`src/rtl/interfaz_lectura_picoblaze_pkg.sv`:
```
// interfaz_lectura_picoblaze_pkg: port ids, key codes and interrupt FSM states
// shared by the PicoBlaze read and config write decoders.
package interfaz_lectura_picoblaze_pkg;
    localparam logic [7:0] ID_SS     = 8'h00;
    localparam logic [7:0] ID_MM     = 8'h01;
    localparam logic [7:0] ID_HH     = 8'h02;
    localparam logic [7:0] ID_DAY    = 8'h03;
    localparam logic [7:0] ID_MES    = 8'h04;
    localparam logic [7:0] ID_YEAR   = 8'h05;
    localparam logic [7:0] ID_SS_T   = 8'h06;
    localparam logic [7:0] ID_MM_T   = 8'h07;
    localparam logic [7:0] ID_HH_T   = 8'h08;
    localparam logic [7:0] ID_STATUS = 8'h0F;
    localparam logic [7:0] ID_KEY    = 8'h10;
    localparam logic [7:0] ID_CFG    = 8'h11;

    localparam logic [7:0] KEY_RIGHT  = 8'h04;
    localparam logic [7:0] KEY_UP     = 8'h05;
    localparam logic [7:0] KEY_DOWN   = 8'h06;
    localparam logic [7:0] KEY_LEFT   = 8'h07;
    localparam logic [7:0] KEY_CONFIG = 8'h08;

    typedef enum logic [1:0] {IDLE, REQ, DRAIN} irq_state_t;
endpackage

```
`src/rtl/interfaz_lectura_picoblaze_fifo_teclas.sv`:
```
// fifo_teclas: single-clock key FIFO; a push on a full FIFO is accepted only
// when a pop frees the head slot in the same cycle.
module fifo_teclas #(
    parameter int FIFO_DEPTH = 4
) (
    input  logic                            clk,
    input  logic                            reset,
    input  logic                            push,
    input  logic                            pop,
    input  logic [7:0]                      din,
    output logic [7:0]                      dout,
    output logic                            full,
    output logic                            empty,
    output logic [$clog2(FIFO_DEPTH):0]     count
);
    localparam int AW = $clog2(FIFO_DEPTH);
    localparam int CW = AW + 1;

    logic [7:0]    mem [FIFO_DEPTH];
    logic [AW-1:0] wr_ptr, rd_ptr;
    logic          wr, rd;

    assign full  = count == CW'(FIFO_DEPTH);
    assign empty = count == '0;
    assign rd    = pop && !empty;
    assign wr    = push && (!full || rd);
    assign dout  = mem[rd_ptr];

    always_ff @(posedge clk)
        if (wr) mem[wr_ptr] <= din;

    always_ff @(posedge clk) begin
        if (reset) begin
            wr_ptr <= '0;
            rd_ptr <= '0;
            count  <= '0;
        end else begin
            if (wr) wr_ptr <= wr_ptr + AW'(1);
            if (rd) rd_ptr <= rd_ptr + AW'(1);
            count <= count + CW'(wr) - CW'(rd);
        end
    end
endmodule

```
`src/rtl/interfaz_lectura_picoblaze.sv`:
```
// interfaz_lectura_picoblaze: PicoBlaze in_port read mux, key FIFO with
// priority push and sticky overflow, and interrupt request/ack handshake.
module interfaz_lectura_picoblaze
    import interfaz_lectura_picoblaze_pkg::*;
#(
    parameter int         FIFO_DEPTH  = 4,
    parameter logic [7:0] PORT_STATUS = ID_STATUS,
    parameter logic [7:0] PORT_KEY    = ID_KEY,
    parameter logic [7:0] PORT_CFG    = ID_CFG
) (
    input  logic       clk,
    input  logic       reset,
    input  logic [7:0] port_id,
    input  logic       read_strobe,
    output logic [7:0] in_port,
    output logic       interrupt,
    input  logic       interrupt_ack,
    input  logic       btn_right,
    input  logic       btn_up,
    input  logic       btn_down,
    input  logic       btn_left,
    input  logic       btn_config,
    input  logic [1:0] cfg_mode,
    input  logic [1:0] cursor,
    input  logic [7:0] data_SS,
    input  logic [7:0] data_MM,
    input  logic [7:0] data_HH,
    input  logic [7:0] data_DAY,
    input  logic [7:0] data_MES,
    input  logic [7:0] data_YEAR,
    input  logic [7:0] data_SS_T,
    input  logic [7:0] data_MM_T,
    input  logic [7:0] data_HH_T
);
    localparam int CW = $clog2(FIFO_DEPTH) + 1;

    irq_state_t    state, state_nxt;
    logic [4:0]    btn;
    logic [7:0]    key_code, head, cnt8, sel, status;
    logic [2:0]    cnt3;
    logic [CW-1:0] count;
    logic          push, pop, full, empty, overflow, ovf_set, ovf_clr;

    assign btn      = {btn_config, btn_left, btn_right, btn_up, btn_down};
    assign key_code = btn_config ? KEY_CONFIG : btn_left ? KEY_LEFT :
                      btn_right  ? KEY_RIGHT  : btn_up   ? KEY_UP   : KEY_DOWN;
    assign push     = |btn;
    assign pop      = read_strobe && port_id == PORT_KEY && !empty;
    assign ovf_clr  = read_strobe && port_id == PORT_STATUS;
    assign ovf_set  = $countones(btn) > 1 || (push && full && !pop);
    assign interrupt = state == REQ;

    fifo_teclas #(.FIFO_DEPTH(FIFO_DEPTH)) u_fifo (
        .clk   (clk),
        .reset (reset),
        .push  (push),
        .pop   (pop),
        .din   (key_code),
        .dout  (head),
        .full  (full),
        .empty (empty),
        .count (count)
    );

    // Status count field is only 3 bits wide; clamp deeper FIFOs at 7.
    assign cnt8   = 8'(count);
    assign cnt3   = cnt8 > 8'd7 ? 3'd7 : cnt8[2:0];
    assign status = {empty, full, overflow, state == REQ, 1'b0, cnt3};

    always_comb begin
        sel = 8'h00;
        case (port_id)
            ID_SS:       sel = data_SS;
            ID_MM:       sel = data_MM;
            ID_HH:       sel = data_HH;
            ID_DAY:      sel = data_DAY;
            ID_MES:      sel = data_MES;
            ID_YEAR:     sel = data_YEAR;
            ID_SS_T:     sel = data_SS_T;
            ID_MM_T:     sel = data_MM_T;
            ID_HH_T:     sel = data_HH_T;
            PORT_STATUS: sel = status;
            PORT_KEY:    sel = empty ? 8'h00 : head;
            PORT_CFG:    sel = {3'b000, cfg_mode, 1'b0, cursor};
            default:     sel = 8'h00;
        endcase
    end

    always_comb begin
        state_nxt = state;
        case (state)
            IDLE:    state_nxt = empty ? IDLE : REQ;
            REQ:     state_nxt = interrupt_ack ? DRAIN : REQ;
            DRAIN:   state_nxt = empty ? IDLE : DRAIN;
            default: state_nxt = IDLE;
        endcase
    end

    always_ff @(posedge clk) begin
        if (reset) begin
            in_port  <= 8'h00;
            overflow <= 1'b0;
            state    <= IDLE;
        end else begin
            in_port  <= sel;
            overflow <= ovf_set || (overflow && !ovf_clr);
            state    <= state_nxt;
        end
    end
endmodule

```
`config.mk`:
```
export PLATFORM = asap7
export DESIGN_NAME = interfaz_lectura_picoblaze
export DESIGN_NICKNAME = d
export VERILOG_FILES = /design/src/rtl/interfaz_lectura_picoblaze_pkg.sv /design/src/rtl/interfaz_lectura_picoblaze_fifo_teclas.sv /design/src/rtl/interfaz_lectura_picoblaze.sv
export SDC_FILE = /design/constraint.sdc
export NUM_CORES = 1
export LEC_CHECK = 0
export BUFFER_PORTS_ARGS = -buffer_cell BUFx2_ASAP7_75t_R
export CAP_MARGIN = 20
export CORE_MARGIN = 2
export CORE_UTILIZATION = 50
export CORNER = BC
export CTS_BUF_LIST = BUFx8_ASAP7_75t_R BUFx16f_ASAP7_75t_R
export DETAILED_ROUTE_END_ITERATION = 8
export HOLD_SLACK_MARGIN = 15.0
export PLACE_DENSITY_LB_ADDON = 0.1
export REMOVE_ABC_BUFFERS = 1
export SETUP_SLACK_MARGIN = 5.0
export SYNTH_ARGS = -nofsm -noshare
export SYNTH_HDL_FRONTEND = slang
export SYNTH_SLANG_ARGS = --single-unit
```
`constraint.sdc`:
```
# times in ps, capacitances in fF
create_clock -name clk -period 340 [get_ports clk]
set_input_delay 68 -clock clk [delete_from_list [all_inputs] [get_ports clk]]
set_output_delay 68 -clock clk [all_outputs]
set_load 2 [all_outputs]
```
==> results.cfg, run 1 <==
[clock_tree]
clkSinkCount = 36
clock-root-buffer = BUFx8
htreeDepth = 2
cts_hold_buf = 0
cts_tree = done
insertion_delay_ps = 36
cts_buffers = 5
cts_setup_buffers = 0
clk_path_buf_depth = 2
cts_resized = 0
path_clk_slew_ps = 12

[place]
port_buffers = 101
routabilityCongestion = 0.568
dp_hpwl_um = 854

[routing]
via_count = 3300
wirelength_um = 1040
drc_errors = 0
first_pass_iters = 4
ant_nets = 0
vias_per_cell = 7.16
drt-initial-drc-count = 142
routedWlPerCell_um = 2.25

[power_and_ir_drop]
p_comb_share_pct = 39.8
clkPwrFrac_pct = 18.6
p_total_w = 0.000693
ir_drop_mv = 4.55
leakagePower_nw = 28.6
p_int_w = 0.000470
power.density_nw_per_um2 = 14900
switching_share_pct = 32.3
p_switching_w = 0.000224
p_seq_share_pct = 41.6

[final_layout]
drive_gt1_share_pct = 48.4
final_cell_mix = 101 x BUFx2, 37 x INVx1, 36 x DFFHQNx1
antenna_cells = 0
area.sequential_um2 = 10.5
nFillCells = 437
multi_input_area_um2 = 23.9
mostFrequentLayoutCell = BUFx2
syn_to_final_growth_pct = 23.9
layout.nets = 492

[setup_path]
cp_top_family = simple AND/OR/NAND/NOR gates
cp-startpoint = u_fifo.count[1]
cpPeakStageDelay_ps = 55
crit_buf_inv = 0
cp-start-kind = register
critical_path_class = register to register
reg2reg_to = u_fifo.count[2]
reg2reg_slack_ps = 88
cp_cell_sequence = NAND3x1 > AND5x2 > AND3x4 > NOR3x1 > FAx1 > XNOR2x2 > XNOR2x2 > AND2x2
crit_fanout = 9
cp_slowest_cell = DFFHQNx1
endpoint_kind = register
worstPathArrival_ps = 281
critical_path_required_ps = 369
crit_path_end = u_fifo.count[2]
reg2reg_from = u_fifo.count[1]
r2r_cells = 8
cp.depth = 8
cpMostUsedCell = XNOR2x2

[sta]
finalSetupTns_ps = 0
tightest_slew_ps = 99.2
fin_skew_ps = 1.62
rsz0062_at_grt = no
fmax_mhz = 3970
timing.slew.headroom_pct = 69.0
drv_slew = 0
finalSetupViolCount = 0
layout_min_cycle_time_ps = 252
fin_crit_sh_pct = 74.1
final_hold_viol_count = 0

[floorplan]
num_io_pins = 102
fp.dieW_um = 12.7
die_h_um = 12.7
core-area_um2 = 71.9
num_rows = 31
start_util_pct = 52.1
die_area_um2 = 160

[yosys]
synth.avg_cell_area_um2 = 0.124
ys_types = 40
synthSimpleGateAreaFrac_pct = 28.6
synth-async-reset-ratio_pct = 0
syn_inst = 302
synth-compound-area-share_pct = 32.6
synthFlopType = DFFHQNx1
synth_seq_area_share_pct = 28.0
synth_comb_area_leader = compound AO/OA/AOI/OAI gates
synth-seq-cells = 36
synth_xor_area_share_pct = 1.75
synth_fa_ha_area_share_pct = 0.895
ys.warnings.count = 1
syn_area_um2 = 37.5

[global_route]
globalRouteOverflowTotal = 0
grt_pass1_wl_um = 1590
grt_max_degree = 17
grt_pass1_vias = 2982
track_usage_pct = 7.60

[status]
status = finished, final reports clean

[hold_path]
worst_hold_path_type = register to register

[run]
cap_violations = 0
[per-layer routing]
layer	vias up	part of all wire, %	wire length (um)	global-route usage, %
M4	86	12	127	2.63
M1	1287	-	-	-
M5	0	11	110	4.45
M2	1671	37	384	17.2
M7	-	0	0	0
M3	256	40	416	13.1
M6	0	0	0	0
[registers in the layout (all words and copies together), names as in the netlist, named ones only]
register,flops
state,2
overflow,1
u_fifo.mem,16
in_port,8
u_fifo.count,3
u_fifo.rd_ptr,2
u_fifo.wr_ptr,2
[power by group through the flow]
stage	logic [W]	clock network, W	registers, W
finish	0.000276	0.000129	0.000289
global route	0.000290	0.000135	0.000291
CTS	0.000276	0.000130	0.000289
detailed placement	0.000275	0	0.000294
global placement	0.000273	0	0.000293
floorplan	0.000224	0	0.000290
[synth_stat cells, types with 4 or more instances]
cell | count | share of area [%]
OR4x1 | 5 | 1.4
AND3x1 | 16 | 3.7
NOR2x1 | 8 | 1.9
OAI21x1 | 6 | 1.9
INVx1 | 36 | 4.2
NAND2x1 | 20 | 4.7
OR3x1 | 5 | 1.2
BUFx3 | 5 | 1.2
AOI21x1 | 4 | 1.2
DFFHQNx1 | 36 | 28
AND2x2 | 27 | 6.3
AO221x1 | 9 | 3.5
AO21x1 | 26 | 6.1
BUFx6f | 5 | 1.9
AO22x1 | 7 | 2.5
OA21x2 | 27 | 7.4
OA211x2 | 5 | 1.6
BUFx2 | 4 | 0.78
AO32x1 | 16 | 5.0
[stage by stage]
stage / hold slack [ps] / cell area, um^2 / cells / setup slack, ps / util (%)
after floorplan: 35.3 / 36.0 / 288 / 83.8 / -
after global placement: 36.0 / 45.4 / 453 / 55.2 / 63.1
after detailed placement: 36.5 / 45.4 / 453 / 53.9 / 63.1
after CTS: 36.8 / 46.4 / 461 / 88.7 / 64.6
after global routing: 37.6 / 46.4 / 461 / 83.1 / 64.6
final: 36.5 / 46.4 / 461 / 87.9 / 64.6
[cells by family after synthesis]
logic type / Yosys count
AOI/OAI and AO/OA: 107
xor gates and xnor gates: 4
adders and majority gates: 2
buffers and inverters: 50
DFF: 36
and+or+nand+nor: 103
[worst min-delay path by stage]
| stage | from | end | slack (ps) | depth (start not counted) |
|---|---|---|---|---|
| after floorplan | u_fifo.mem[1][3] | u_fifo.mem[1][3] | 35 | 1 |
| after global placement | u_fifo.mem[1][3] | u_fifo.mem[1][3] | 36 | 1 |
| after detailed placement | u_fifo.mem[1][3] | u_fifo.mem[1][3] | 36 | 1 |
| after CTS | u_fifo.mem[1][3] | u_fifo.mem[1][3] | 37 | 1 |
| after global routing | u_fifo.mem[1][3] | u_fifo.mem[1][3] | 38 | 1 |
| final | u_fifo.mem[1][3] | u_fifo.mem[1][3] | 37 | 1 |
[area by class of cell]
cell class / instances / share of cell area [%]
multi-input combinational: 216 / 51.6
clock buffer: 5 / 1.89
timing repair buffer: 103 / 16.2
sequential: 36 / 22.6
inverter: 36 / 3.39
tap: 62 / 3.90
clock inverter: 3 / 0.377
Note: power is estimated with default switching activity, not from simulation.
==> inputs of run 2 (changes only) <==
==> constraint.sdc (replaced) <==
# times in ps, capacitances in fF
create_clock -name clk -period 240 [get_ports clk]
set_input_delay 48 -clock clk [delete_from_list [all_inputs] [get_ports clk]]
set_output_delay 48 -clock clk [all_outputs]
set_load 2 [all_outputs]
==> run 2 against run 1 <==
  * Worst setup slack lost 70 ps
  * Routed wire length grew 2.2%
  * Maximum frequency grew 14%
  * Worst hold slack lost 15 ps
  * Combinational power grew 52%
  * Sequential share of layout area shrank 0.95 points
  * Clock power grew 73%
  * Critical path type unchanged
  * Largest cell class unchanged
  * Largest power group is now combinational logic
==> results.cfg, run 2 (synthesized netlist as in run 1, its figures left out) <==
[status]
status = finished, final reports clean

[clock_tree]
clk_path_buf_depth = 2
cts_setup_buffers = 0
clock-root-buffer = BUFx8
cts_resized = 0
path_clk_slew_ps = 12
cts_tree = done
cts_hold_buf = 0
insertion_delay_ps = 37
cts_buffers = 5
htreeDepth = 2
clkSinkCount = 36

[setup_path]
cp-start-kind = register
cpPeakStageDelay_ps = 41
r2r_cells = 8
endpoint_kind = register
cp.depth = 8
worstPathArrival_ps = 252
cp_cell_sequence = NAND3x1 > AND5x2 > AND3x4 > NOR3x1 > FAx1 > XNOR2x2 > XNOR2x2 > AND2x2
critical_path_required_ps = 270
crit_buf_inv = 0
cp-startpoint = u_fifo.count[2]
cpMostUsedCell = XNOR2x2
crit_fanout = 4
reg2reg_from = u_fifo.count[2]
critical_path_class = register to register
cp_top_family = simple AND/OR/NAND/NOR gates
cp_slowest_cell = DFFHQNx1

[floorplan]
start_util_pct = 52.1
num_rows = 31
die_h_um = 12.7
fp.dieW_um = 12.7
die_area_um2 = 160
core-area_um2 = 71.9
num_io_pins = 102

[global_route]
grt_pass1_wl_um = 1620
globalRouteOverflowTotal = 0
grt_pass1_vias = 3189
track_usage_pct = 7.81
grt_max_degree = 17

[sta]
fin_skew_ps = 2.31
layout_min_cycle_time_ps = 222
fmax_mhz = 4500
tightest_slew_ps = 99.7
fin_crit_sh_pct = 92.5
finalSetupViolCount = 0
hold-worst-slack_ps = 22.0
setup_ws_ps = 18.0
timing.slew.headroom_pct = 68.9
drv_slew = 0
rsz0062_at_grt = no
final_hold_viol_count = 0

[final_layout]
regMostFlops = u_fifo.mem
reg_top3 = u_fifo.mem x16, in_port x8, u_fifo.count x3
mostFrequentLayoutCell = BUFx2
largest_register_ffs = 16
drive_gt1_share_pct = 51.1
syn_to_final_growth_pct = 29.3
finalNonFillerCells = 481
final_cell_mix = 101 x BUFx2, 36 x INVx1, 36 x DFFHQNx1
nFillCells = 424
layout.nets = 512
antenna_cells = 0
design_area_um2 = 48.4

[routing]
first_pass_iters = 4
vias_per_cell = 7.08
drc_errors = 0
wirelength_um = 1060
drt-initial-drc-count = 75
via_count = 3404
routedWlPerCell_um = 2.21
ant_nets = 0

[run]
cap_violations = 0

[power_and_ir_drop]
p_switching_w = 0.000326
clkPwrFrac_pct = 21.4
power.density_nw_per_um2 = 21500
ir_drop_mv = 7.05
p_seq_share_pct = 38.5
leakagePower_nw = 30.6
p_int_w = 0.000716
p_comb_share_pct = 40.2
switching_share_pct = 31.3
p_total_w = 0.00104

[place]
routabilityCongestion = 0.588
post-place-cells = 473
placed_cell_area_um2 = 47.1
port_buffers = 101
dp_hpwl_um = 886
pre_cts_ws_ps = -1.84

[hold_path]
holdCritStartpoint = reset
worst_hold_path_type = primary input to register
min_path_cells = 2
run 2: cell count changes in the layout (fill, tap and decap cells not counted):
cell | previous run | this run
BUFx3 | 2 | 22
BUFx16f | 0 | 1
INVx1 | 37 | 36
run 2: layout make-up:
class | count | area, um^2 | area share [%]
clock inverters | 2 | 0.131 | 0.271
inverters | 36 | 1.57 | 3.25
repair buffers | 123 | 9.29 | 19.2
flip-flops and latches | 36 | 10.5 | 21.7
well taps | 62 | 1.81 | 3.73
clock buffers | 6 | 1.20 | 2.47
multi-input cells | 216 | 23.9 | 49.4
run 2: routing by layer:
metal  up-vias  wire length, um  global-route usage, %
M1        1327                -                      -
M2        1708              371                   17.2
M3         281              443                   13.4
M4          86              129                   2.59
M5           2              116                   5.38
M6           0                0                      0
M7           -                0                      0
run 2: worst paths after layout:
path              slack [ps]               end
hold reg to reg           37  u_fifo.mem[1][3]
setup / recovery          18   u_fifo.count[2]
setup reg to reg          18   u_fifo.count[2]
hold / removal            22          state[1]
run 2: power by group through the flow:
stage,clock network [W],logic (W),registers [W]
finish,0.000223,0.000419,0.000401
CTS,0.000224,0.000418,0.000402
global route,0.000231,0.000438,0.000405
floorplan,0,0.000317,0.000411
global placement,0,0.000414,0.000407
detailed placement,0,0.000417,0.000409
run 2: stage by stage:
| stage | TNS, ps | utilization [%] |
|---|---|---|
| after global routing | 0 | 67.4 |
| after detailed placement | -1.84 | 65.6 |
| after floorplan | -7.02 | - |
| after CTS | 0 | 67.4 |
| final | 0 | 67.4 |
| after global placement | 0 | 65.6 |
==> inputs of run 3 (changes only) <==
==> constraint.sdc (replaced) <==
# times in ps, capacitances in fF
create_clock -name clk -period 240 [get_ports clk]
set_input_delay 36 -clock clk [delete_from_list [all_inputs] [get_ports clk]]
set_output_delay 36 -clock clk [all_outputs]
set_load 2 [all_outputs]
==> run 3 against run 2 <==
  * Worst hold slack got worse by 5.3 ps
  * Critical path depth did not move
  * Final cell count fell by 1.7%
  * Clock power fell by 18%
  * Global-route usage fell by 0.12 points
  * Critical endpoint unchanged
==> results.cfg, run 3 (synthesized netlist as in run 1, its figures left out) <==
[setup_path]
r2r_cells = 8
endpoint_kind = register
cp-startpoint = u_fifo.count[2]
reg2reg_slack_ps = 17
cp-start-kind = register
critical_path_class = register to register
critical_path_required_ps = 271
worstPathArrival_ps = 253
crit_fanout = 4
reg2reg_from = u_fifo.count[2]
reg2reg_to = u_fifo.count[2]

[sta]
layout_min_cycle_time_ps = 223
fmax_mhz = 4490
final_hold_viol_count = 0
finalSetupViolCount = 0
fin_skew_ps = 1.77
tightest_slew_ps = 99.5
fin_crit_sh_pct = 92.7
drv_slew = 0
rsz0062_at_grt = no
finalSetupTns_ps = 0
timing.slew.headroom_pct = 68.9

[routing]
routedWlPerCell_um = 2.24
drc_errors = 0
wirelength_um = 1060
route.m3.wl_um = 433
via_count = 3380
drt-initial-drc-count = 82
wl_m4_um = 127
ant_nets = 0
wl_m2_um = 381
vias_per_cell = 7.15
first_pass_iters = 4

[clock_tree]
clk_path_buf_depth = 2
insertion_delay_ps = 36
clock-root-buffer = BUFx8
path_clk_slew_ps = 13
cts_tree = done
cts_buffers = 5
clkSinkCount = 36
htreeDepth = 2

[floorplan]
die_h_um = 12.7
fp.dieW_um = 12.7
num_io_pins = 102
die_area_um2 = 160
start_util_pct = 52.1
core-area_um2 = 71.9
num_rows = 31

[place]
port_buffers = 101
dp_hpwl_um = 881
routabilityCongestion = 0.575
placed_cell_area_um2 = 46.3

[run]
cap_violations = 0

[status]
status = finished, final reports clean

[final_layout]
drive_gt1_share_pct = 49.9
multi_input_area_um2 = 23.9
area.sequential_um2 = 10.5
syn_to_final_growth_pct = 26.6
design_area_um2 = 47.4
antenna_cells = 0
largest_register_ffs = 16
reg_top3 = u_fifo.mem x16, in_port x8, u_fifo.count x3
mostFrequentLayoutCell = BUFx2
utilization_pct = 66.0
regMostFlops = u_fifo.mem
nFillCells = 415
layout.nets = 504
final_cell_mix = 102 x BUFx2, 37 x INVx1, 36 x DFFHQNx1

[hold_path]
min_path_cells = 3
holdCritStartpoint = interrupt_ack
min_to = state[1]
worst_hold_path_type = primary input to register

[global_route]
grt_pass1_vias = 3120
grt_max_degree = 17
track_usage_pct = 7.69
grt_pass1_wl_um = 1590
globalRouteOverflowTotal = 0

[power_and_ir_drop]
leakagePower_nw = 29.6
ir_drop_mv = 5.57
power.density_nw_per_um2 = 21000
[run 3: repair_timing]
| item | 4_1_cts | 5_1_grt |
|---|---|---|
| endpoints found under the setup margin | 0 | 0 |
| hold endpoints to repair | 3 | 0 |
| resized for setup | 0 | 0 |
| setup buffers | 0 | 0 |
| hold buffers | 1 | 0 |
[run 3: through the flow]
step	total power (W)	cells	hold WS, ps	worst slack (ps)
after floorplan	0.000728	288	30.7	-7.02
after global placement	0.000816	464	36.1	10.0
after detailed placement	0.000819	464	36.6	7.63
after CTS	0.000998	473	17.3	17.3
after global routing	0.00103	473	16.6	9.78
final	0.000996	473	16.6	17.4
[run 3: cell type report]
cell class / count / share of cell area (%)
flip-flops and latches: 36 / 22.1
repair buffers: 115 / 18.1
clock inverters: 3 / 0.369
well taps: 62 / 3.81
inverters: 36 / 3.32
clock buffers: 5 / 1.84
multi-input cells: 216 / 50.5
[run 3: worst max path at each step]
stage | slack, ps | cells after the start | to
2_1_floorplan | -7 | 8 | u_fifo.count[2]
3_3_place_gp | 10 | 9 | u_fifo.count[2]
3_5_place_dp | 8 | 9 | u_fifo.count[2]
4_1_cts | 17 | 8 | u_fifo.count[2]
5_1_grt | 10 | 8 | u_fifo.count[2]
6_report | 17 | 8 | u_fifo.count[2]
[run 3: critical path, stage by stage (launching register included)]
cell	delay, ps
DFFHQNx1	41
NAND3x1	19
AND5x2	36
AND3x4	23
NOR3x1	14
FAx1	20
XNOR2x2	28
XNOR2x2	20
AND2x2	14
[run 3: layer usage]
layer  up-vias  GRT usage [%]
M3         262           13.4
M1        1311              -
M5           2           5.08
M4          88           2.81
M7           -              0
M2        1717           16.7
M6           0              0
[run 3: power breakdown]
group	leakage (nW)	internal (W)	switching [W]	total, W
combinational	23.2	0.000228	0.000185	0.000413
sequential	5.63	0.000350	0.0000507	0.000400
clock	0.859	0.0000987	0.0000840	0.000183
total	29.6	0.000676	0.000320	0.000996
